**config.mk**
```make
export PLATFORM = ihp-sg13g2
export DESIGN_NAME = rr_mux_arbiter
export DESIGN_NICKNAME = d
export VERILOG_FILES = /design/src/rtl/arb_pkg.sv /design/src/rtl/rr_priority_pick.sv /design/src/rtl/rr_mux_arbiter.sv
export SDC_FILE = /design/constraint.sdc
export NUM_CORES = 1
export LEC_CHECK = 0
export BUFFER_PORTS_ARGS = -buffer_cell sg13g2_buf_2
export CAP_MARGIN = 20
export CORE_UTILIZATION = 25
export CTS_CLUSTER_SIZE = 7
export DETAILED_ROUTE_END_ITERATION = 6
export PLACE_DENSITY = 0.44
export SKIP_LAST_GASP = 1
export SLEW_MARGIN = 10
export SYNTH_ARGS = -nofsm -noshare
export SYNTH_HDL_FRONTEND = slang
export SYNTH_SLANG_ARGS = --single-unit
```
**constraint.sdc**
```tcl
create_clock -name clk -period 1.79 [get_ports clk]
set_input_delay 0.537 -clock clk [delete_from_list [all_inputs] [get_ports clk]]
set_output_delay 0.537 -clock clk [all_outputs]
set_load 0.005 [all_outputs]
```
**src/rtl/arb_pkg.sv**
```systemverilog
// Shared definitions for the round-robin mux arbiter.
//   NUM_REQ / IDX_W : requester count and index width
//   arb_state_e     : controller states
//   idx_to_onehot   : index -> MSB-first one-hot (00 -> 1000, 11 -> 0001)
package arb_pkg;

    localparam int NUM_REQ = 4;
    localparam int IDX_W   = 2;

    typedef enum logic [1:0] {
        IDLE = 2'b00,
        OWN  = 2'b01,
        GAP  = 2'b10
    } arb_state_e;

    // Requester 0 sits on the MSB, so bit position is (NUM_REQ-1 - idx).
    function automatic logic [NUM_REQ-1:0] idx_to_onehot(input logic [IDX_W-1:0] idx);
        logic [NUM_REQ-1:0] oh;
        oh = '0;
        oh[IDX_W'(NUM_REQ-1) - idx] = 1'b1;
        return oh;
    endfunction

endpackage

```
**src/rtl/rr_priority_pick.sv**
```systemverilog
// Combinational rotating-priority picker.
//   req     : MSB-first request lines (req[3] = requester 0)
//   pointer : requester holding highest priority this round
//   winner  : first requesting index searching pointer, pointer+1, ... mod 4
//   any_req : at least one request present
module rr_priority_pick
    import arb_pkg::*;
(
    input  logic [NUM_REQ-1:0] req,
    input  logic [IDX_W-1:0]   pointer,
    output logic [IDX_W-1:0]   winner,
    output logic               any_req
);

    logic [IDX_W-1:0] idx;

    // Scan from lowest priority to highest so the nearest requester to the
    // pointer is written last and wins.
    always_comb begin
        winner  = '0;
        idx     = '0;
        any_req = |req;
        for (int k = NUM_REQ-1; k >= 0; k--) begin
            idx = pointer + IDX_W'(k);
            if (req[IDX_W'(NUM_REQ-1) - idx])
                winner = idx;
        end
    end

endmodule

```
**src/rtl/rr_mux_arbiter.sv**
```systemverilog
// Round-robin arbiter sharing one 4:1 mux between four requesters.
//   clk, reset  : clock, synchronous active-high reset
//   req         : MSB-first request lines (req[3] = requester 0)
//   done        : owner release, only honoured while granted
//   grant       : one-hot MSB-first grant, 0000 when none
//   grant_idx   : current/last owner index, drives mux select
//   grant_valid : a grant is active
//   timeout     : one-cycle pulse when ownership ended purely by MAX_HOLD
module rr_mux_arbiter
    import arb_pkg::*;
#(
    parameter int MAX_HOLD = 8,
    parameter int CNT_W    = 8
) (
    input  logic               clk,
    input  logic               reset,
    input  logic [NUM_REQ-1:0] req,
    input  logic               done,
    output logic [NUM_REQ-1:0] grant,
    output logic [IDX_W-1:0]   grant_idx,
    output logic               grant_valid,
    output logic               timeout
);

    arb_state_e         state, state_n;
    logic [IDX_W-1:0]   pointer, pointer_n;
    logic [CNT_W-1:0]   hold_cnt, hold_cnt_n;
    logic [NUM_REQ-1:0] grant_n;
    logic [IDX_W-1:0]   grant_idx_n;
    logic               grant_valid_n;
    logic               timeout_n;

    logic [IDX_W-1:0]   winner;
    logic               any_req;
    logic               owner_req;
    logic               hold_max;

    rr_priority_pick u_pick (
        .req     (req),
        .pointer (pointer),
        .winner  (winner),
        .any_req (any_req)
    );

    assign owner_req = req[IDX_W'(NUM_REQ-1) - grant_idx];
    assign hold_max  = (hold_cnt == CNT_W'(MAX_HOLD-1));

    always_ff @(posedge clk) begin
        if (reset) begin
            state       <= IDLE;
            pointer     <= '0;
            hold_cnt    <= '0;
            grant       <= '0;
            grant_idx   <= '0;
            grant_valid <= 1'b0;
            timeout     <= 1'b0;
        end else begin
            state       <= state_n;
            pointer     <= pointer_n;
            hold_cnt    <= hold_cnt_n;
            grant       <= grant_n;
            grant_idx   <= grant_idx_n;
            grant_valid <= grant_valid_n;
            timeout     <= timeout_n;
        end
    end

    always_comb begin
        state_n       = state;
        pointer_n     = pointer;
        hold_cnt_n    = hold_cnt;
        grant_n       = grant;
        grant_idx_n   = grant_idx;
        grant_valid_n = grant_valid;
        timeout_n     = 1'b0;
        case (state)
            IDLE, GAP: begin
                // GAP arbitrates like IDLE; its one-cycle duration is what
                // keeps the mux select from moving under a live owner.
                if (any_req) begin
                    grant_n       = idx_to_onehot(winner);
                    grant_idx_n   = winner;
                    grant_valid_n = 1'b1;
                    hold_cnt_n    = '0;
                    state_n       = OWN;
                end else begin
                    state_n = IDLE;
                end
            end
            OWN: begin
                hold_cnt_n = hold_cnt + 1'b1;
                if (done || !owner_req || hold_max) begin
                    grant_n       = '0;
                    grant_valid_n = 1'b0;
                    pointer_n     = grant_idx + 1'b1;
                    state_n       = GAP;
                    // grant_idx is left alone so the select stays parked.
                    timeout_n     = hold_max && owner_req && !done;
                end
            end
            default: state_n = IDLE;
        endcase
    end

endmodule
```
== Word-level counts from Yosys, hierarchy flattened ==
Index checks and enable logic that the tools add are counted.

* Memory bits (read-only): 0
* Input port bits: 7
* Memories kept: 0
* Bits in latches: 0
* Register bits: 20
* Output and inout bits: 8
* Bits in writable memories: 0

* $lt $le $gt $ge: 7
* Add/sub/neg operators: 11
* Mux-type cells: 27
* Div/mod/pow operators: 0
* $mul: 0
* Bitwise gates (word level): 2
* Shift-type cells: 0
* Eq/ne operators: 5
* Reductions and logical operators: 16

{| class="wikitable"
|+ Operators with widths
! cell !! number
|-
| less-than comparator 2 x 3 -> 1 bit, second input constant || 6
|-
| case mux 8 bit (2 select lines) || 1
|-
| subtractor 2 bit, first input constant || 6
|-
| binary-select mux 1 bit (select 2 bit) || 5
|-
| two-way mux 2 bit || 5
|-
| two-way mux 1 bit || 9
|-
| adder 8 x 1 -> 8 bit, second input constant || 1
|-
| equality test 8 x 3 -> 1 bit, second input constant || 1
|-
| two-way mux 4 bit || 2
|-
| two-way mux 8 bit || 1
|-
| case mux 4 bit (2 select lines) || 1
|-
| AND reduction 2 bit || 3
|-
| adder 2 x 1 -> 2 bit, second input constant || 2
|-
| adder 2 bit, second input constant || 2
|-
| != test 2 bit, second input constant || 2
|-
| case mux 2 bit (2 select lines) || 1
|-
| OR reduction 4 bit || 1
|-
| logical AND 1 bit || 3
|-
| AND reduction 3 bit || 1
|-
| OR reduction 3 bit || 1
|-
| demux 1 bit (select 2 bit) || 1
|-
| equality test 2 x 1 -> 1 bit, second input constant || 1
|-
| equality test 2 bit, second input constant || 1
|-
| >= comparator 2 x 1 -> 1 bit, second input constant || 1
|-
| other kinds (7) || 10
|}

== Logic depth before layout (Yosys ltp) ==
Gate-level depths: netlist of run 1.

* Depth in word-level cells: 15
* Depth in mapped cells: 6
* Gate-level depth less buffers: 5

== Cells and area by module ==
Synthesis of run 1 repeated with hierarchy kept, for this count alone.

* Cells, all modules: 148
* Area, all modules: 2,193.3 um^2

{| class="wikitable"
|+ Modules (own cells, without submodules)
! module !! sequential area each (um^2) !! area an instance (um^2) !! cells each !! instances
|-
| rr_mux_arbiter || 979.8 || 2,057.2 || 134 || 1
|-
| rr_priority_pick || 0.0 || 136.1 || 14 || 1
|}

== Worst setup path before layout of run 1 ==
OpenSTA, ideal clock, no wires.

* Kind: input to register
* Start point: input port req[1]
* End point: register pointer[0]
* Path slack: 0.531 ns
* Library setup time: 0.120 ns
* Arrival time: 1.139 ns
* Cell stages on the path: 6
* Path through: mux2_1 -> a22oi_1 -> o21ai_1 -> buf_4 -> mux2_1 -> nor2_2

* Word-level cells in the longest chain between the ends: 6

{| class="wikitable"
|+ Ends and longest elaborated chain
! element !! line !! text
|-
| from (decl) || rr_mux_arbiter.sv:17 || <nowiki>input logic [NUM_REQ-1:0] req,</nowiki>
|-
| binary-select mux 1 bit (select 2 bit) || rr_mux_arbiter.sv:45 || <nowiki>assign owner_req = req[IDX_W'(NUM_REQ-1) - grant_idx];</nowiki>
|-
| two-way mux 1 bit (not written as such) || rr_mux_arbiter.sv:45 ||
|-
| zero test 1 bit || rr_mux_arbiter.sv:92 || <nowiki>if (done || !owner_req || hold_max) begin</nowiki>
|-
| logical OR 1 bit (2 in series) || rr_mux_arbiter.sv:92 ||
|-
| AND reduction 2 bit (no line) || - ||
|-
| to (signal assigned) || rr_mux_arbiter.sv:59 || <nowiki>pointer <= pointer_n;</nowiki>
|-
| to (decl) || rr_mux_arbiter.sv:26 || <nowiki>logic [IDX_W-1:0] pointer, pointer_n;</nowiki>
|}

Every way passes these cells. The select of a mux whose other input is x is not followed.
A chain may end at the register's enable or synchronous reset.

== Final worst setup path of run 1 ==
Ends and elaborated chain as after synthesis.

==> impl_results.md, run 1 <==
* Status: completed
* Setup violations, final at 0
* Total core area at 7680 sq um
* Die ar. at 15,400 sq um
* Final Power at 0.942 mW
* Reg2Reg Launch Point: hold_cnt[0]$_SDFFE_PP0P_
* Die width at 124 um
* Critical path fanouts, max at 8
* Overflow left after global routing at 0
* TNS Setup at 0 ns
* Worst path bufs/invs at 2
* Number of I/O pins at 15
* Vias post-DR at 909
* Clk root buf: buf_4
* Dpl cells at 154
* Final Max Tran Viols at 0
* Maximum VDD drop at 1.90 mV
* Static Leak at 339 nW
* Relative slew slack at 86.7%
* CP Cell Sequence: buf_2, mux2_1, a22oi_1, o21ai_1, buf_1, mux2_1, nor2_2
* Sequential fraction of the synthesis area at 49.5%
* Drt drc at 0
* DR iter-0 viols at 25
* CTS-repair resized insts at 0
* Clock buffer count from CTS at 5
* DR vias/cell at 5.72
* WL final at 3480 um
* Minimum clock period at 1.34 ns
* Area grow syn2layout at 16.6%
* Most common cell after layout, fill and taps aside: a21oi_1
* Yosys synthesis warning count at 1
* Cts hold-fix bufs at 0
* Post-Route Skew at 0.00464 ns
* Final net count at 168
* Fraction of layout instances using a drive strength above 1 at 15.7%
* Num Clock Sinks at 20
* Fin cells at 159
* Max Freq at 747 MHz
* CTS tree: built
* Vias in the first global route at 993
* Critical Setup Path Class: in2reg
* Mapped cell area at 1980 sq um
* Hold_sp: hold_cnt[7]$_SDFFE_PP0P_
* Syn Area/Cell at 16.4 sq um
* Crit path max-delay family: multiplexers
* Antenna violation net count after detailed routing at 0
* Site Rows at 23
* Tightest Pin Transition at 0.334 ns
* Crit-path max cell delay at 0.21 ns
* Crit end category: flop
* Commonest non-fill, non-tap cells in the layout: 21 x a21oi_1, 20 x dfrbpq_1, 20 x tiehi, 14 x buf_2
* RSZ-0062 raised after global routing: false
* Yosys cell types at 27
* Post-CTS Setup Inserts at 0
* Pins over their fanout limit at 0
* Chip Height at 124 um
* Gr usage total at 3.44%
* Worst Path Arrival at 1.41 ns
* Max_cap viols at 0
* # port buffers at 14
* Reg clk slew, reported paths at 0.04 ns
* Data required time of the worst path at 1.86 ns
* Dpl hpwl at 2800 um
* Number of diodes at 0
* Latest clock arrival within the worst-skew pair at 0.19 ns
* CP Launch Type: primary input
* TAP cells at 0
* H-tree depth at 2
* PD cells at 408 nW/um^2
* Period utilization at 74.8%
* Slowest cell on the critical path: mux2_1
* Most used cell, CP: mux2_1
* Critical Path Start: req[1]
* Wirelength per Cell at 21.9 um
* Clk buf depth at 2
* Final Hold Viols at 0
* Flops & latches, synth at 20
* Initial Utilization at 25.8%
* Initial antenna violation count at 0
* Classification of the worst-slack hold path: reg2reg
* GPL Wtd Cong at 0.483
* First-pass GRT wire length at 5840 um
* DR pass1 iterations at 4
* Mapped Cells at 121
* Pin count of the biggest net entering global routing at 9
cell usage after synthesis (all sizes together):
library cell  number  area, sq um
xnor2              1         14.5
nand2b             2         18.1
nand3b             3         38.1
buf                6         52.6
or3                2         27.2
nand4              3         32.7
nor3               4         36.3
o21ai              8         72.6
a221oi             2         29.0
and3               1         12.7
nor2               9         76.2
inv                4         21.8
a21oi             21          191
nor4               2         43.5
nor2b              5         45.4
mux2               5         90.7
dfrbpq            20          980
and4               1         14.5
nand3              8         72.6
nand2              8         58.1
tiehi              1         7.26
or2                4         36.3
a22oi              1         10.8
worst register-to-register path, stage by stage (launching register included):
cell and delay, ns:
dfrbpq_1 0.24, nand3_1 0.18, nor4_2 0.19, o21ai_1 0.08, buf_1 0.18, mux2_1 0.17, nor2_2 0.05
stage by stage:
stage	hold slack [ns]	area (sq um)	utilization, %	setup WS [ns]
floorplan	0.275	2120	-	0.531
global placement	0.292	2240	29.1	0.278
detailed placement	0.298	2240	29.1	0.258
CTS	0.311	2310	30.1	0.455
global route	0.337	2310	30.1	0.407
finish	0.305	2310	30.1	0.451
area by class of cell:
type / instances / area (sq um)
Multi-Input combinational cell: 90 / 920
Tie cell: 20 / 145
Timing Repair Buffer: 20 / 171
Sequential cell: 20 / 980
Clock buffer: 5 / 72.6
Fill cell: 527 / 5370
Inverter: 4 / 21.8
cells by family (layout without fill, tap and decap cells):
kind of cell	Yosys count	after routing	synth area share, %
muxes	5	5	4.58
DFF	20	20	49.5
buffers and inverters	10	29	3.75
xor gates and xnor gates	1	1	0.733
and+or+nand+nor	52	52	25.8
AOI/OAI and AO/OA	32	32	15.3
other	1	20	0.366
layer usage:
| layer | vias up | global-route usage [%] | wire length, um |
|---|---|---|---|
| Metal5 | - | 0 | 0 |
| Metal4 | 0 | 0 | 18 |
| Metal3 | 8 | 5.51 | 1550 |
| Metal2 | 399 | 8.63 | 1910 |
| Metal1 | 502 | - | - |
worst paths after layout:
check	end	slack, ns	cells after the start
setup reg to reg	pointer[0]$_SDFFE_PP0P_	0.58	6
hold / removal	hold_cnt[7]$_SDFFE_PP0P_	0.30	2
hold reg to reg	hold_cnt[7]$_SDFFE_PP0P_	0.30	2
setup / recovery	pointer[0]$_SDFFE_PP0P_	0.45	7
sequential cells by signal, indices dropped and copies added (netlist names):
| name | flops |
|---|---|
| grant | 4 |
| grant_idx | 2 |
| grant_valid | 1 |
| hold_cnt | 8 |
| pointer | 2 |
| state | 2 |
| timeout | 1 |
where the power goes:
part | total [mW] | internal [mW] | switching, mW
registers | 0.642 | 0.630 | 0.0120
clock network | 0.202 | 0.103 | 0.0987
logic | 0.0978 | 0.0419 | 0.0558
No activity file was read; power rests on OpenSTA's default activity.
==> run 2, diff against run 1 <==
- clock period: 1.79 -> 1.4 ns (I/O delays scaled with it)
==> impl_results.md, run 2 (synthesis gave the netlist of run 1 again) <==
* Num Clock Sinks at 20
* Gr usage total at 3.47%
* Critical Setup Path Class: reg2reg
* Tightest Pin Transition at 0.232 ns
* DR iter-0 viols at 44
* Overflow left after global routing at 0
* Period utilization at 82.1%
* Relative slew slack at 90.8%
* Post-Route Skew at 0.00409 ns
* Post-Layout Inst Area at 2330 sq um
* GPL Wtd Cong at 0.479
* Crit-path max cell delay at 0.24 ns
* CP Cell Sequence: nand3_1, nor4_2, o21ai_1, buf_1, nand3_1, a21oi_1
* Classification of the worst-slack hold path: reg2reg
* TAP cells at 0
* Data required time of the worst path at 1.46 ns
* First-pass GRT wire length at 5850 um
* Clk root buf: buf_4
* Max_cap viols at 0
* Worst Path Arrival at 1.21 ns
* CP Launch Type: flop
* Final Core Density at 30.4%
* Maximum VDD drop at 1.88 mV
* Static Leak at 337 nW
* Initial Utilization at 25.8%
* R2R Setup Slk at 0.25 ns
* Drt drc at 0
* Site Rows at 23
* Fraction of layout instances using a drive strength above 1 at 15.4%
* Chip Height at 124 um
* PD cells at 518 nW/um^2
* Post-CTS Setup Inserts at 0
* H-tree depth at 2
* Max Freq at 870 MHz
* Die ar. at 15,400 sq um
* Cts hold-fix bufs at 0
* Crit end category: flop
* Final Max Tran Viols at 0
* RSZ-0062 raised after global routing: false
* Final net count at 171
* Final Hold Viols at 0
* Status: completed
* Number of I/O pins at 15
* Minimum clock period at 1.15 ns
* CTS-repair resized insts at 0
* Area grow syn2layout at 17.7%
* Slowest cell on the critical path: dfrbpq_1
* Reg with most FFs: hold_cnt
* Max reg flops at 8
* DR vias/cell at 5.56
* Vias post-DR at 901
* Pins over their fanout limit at 0
* Clock buffer count from CTS at 5
* DR pass1 iterations at 4
* Clk buf depth at 2
* Antenna violation net count after detailed routing at 0
* TNS Setup at 0 ns
* Most common cell after layout, fill and taps aside: a21oi_1
* Setup violations, final at 0
* Post-place setup slack at 0.0599 ns
* Setup ws final at 0.251 ns
* Vias in the first global route at 932
* Wirelength per Cell at 22.1 um
* Die width at 124 um
* Commonest non-fill, non-tap cells in the layout: 21 x a21oi_1, 20 x dfrbpq_1, 20 x tiehi, 14 x buf_2, 9 x buf_1
* Reg clk slew, reported paths at 0.04 ns
* CTS tree: built
* Total core area at 7680 sq um
* Initial antenna violation count at 0
* DP Area at 2260 sq um
* # port buffers at 14
* Latest clock arrival within the worst-skew pair at 0.19 ns
* Critical path fanouts, max at 7
* Top Registers: hold_cnt (8), grant (4)
* Most used cell, CP: nand3_1
* Pin count of the biggest net entering global routing at 9
* Dpl hpwl at 2790 um
* WL final at 3580 um
* Number of diodes at 0
-- run 2: critical path: cells and delay by family, from the launching register on --
family | cells | cell delay [ns]
AO/OA/AOI/OAI | 2 | 0.18
buffers and inverters | 1 | 0.13
flip-flops | 1 | 0.24
AND/OR/NAND/NOR | 3 | 0.47
-- run 2: per-layer routing --
layer / routed length [um] / up-vias / share of wire (%) / GRT usage [%]
Metal1: - / 507 / - / -
Metal2: 1930 / 390 / 54 / 8.66
Metal3: 1620 / 4 / 45 / 5.60
Metal4: 27 / 0 / 0.76 / 0
Metal5: 0 / - / 0 / 0
-- run 2: worst paths after layout --
path | startpoint | end | cells after the start
worst max-delay path | hold_cnt[0]$_SDFFE_PP0P_ | grant[0]$_SDFFE_PP0P_ | 6
worst min-delay path | hold_cnt[7]$_SDFFE_PP0P_ | hold_cnt[7]$_SDFFE_PP0P_ | 2
worst max register to register | hold_cnt[0]$_SDFFE_PP0P_ | grant[0]$_SDFFE_PP0P_ | 6
worst min register to register | hold_cnt[7]$_SDFFE_PP0P_ | hold_cnt[7]$_SDFFE_PP0P_ | 2
-- run 2: area by class of cell --
class                      instances  area (sq um)
fill                             530          5350
sequential                        20           980
multi-input combinational         90           920
timing repair buffer              23           192
tie                               20           145
clock buffer                       5          72.6
inverter                           4          21.8
-- run 2: through the flow --
stage	total power [mW]	hold slack (ns)	instances
2_1_floorplan	0.914	0.275	140
6_report	1.21	0.309	162
4_1_cts	1.22	0.314	162
3_3_place_gp	0.959	0.298	157
3_5_place_dp	0.960	0.300	157
5_1_grt	1.26	0.335	162
-- run 2: where the power goes --
group          switching, mW  total [mW]  internal, mW
logic                 0.0727       0.129        0.0562
registers             0.0158       0.822         0.806
clock network          0.126       0.257         0.131
total                  0.214        1.21         0.993
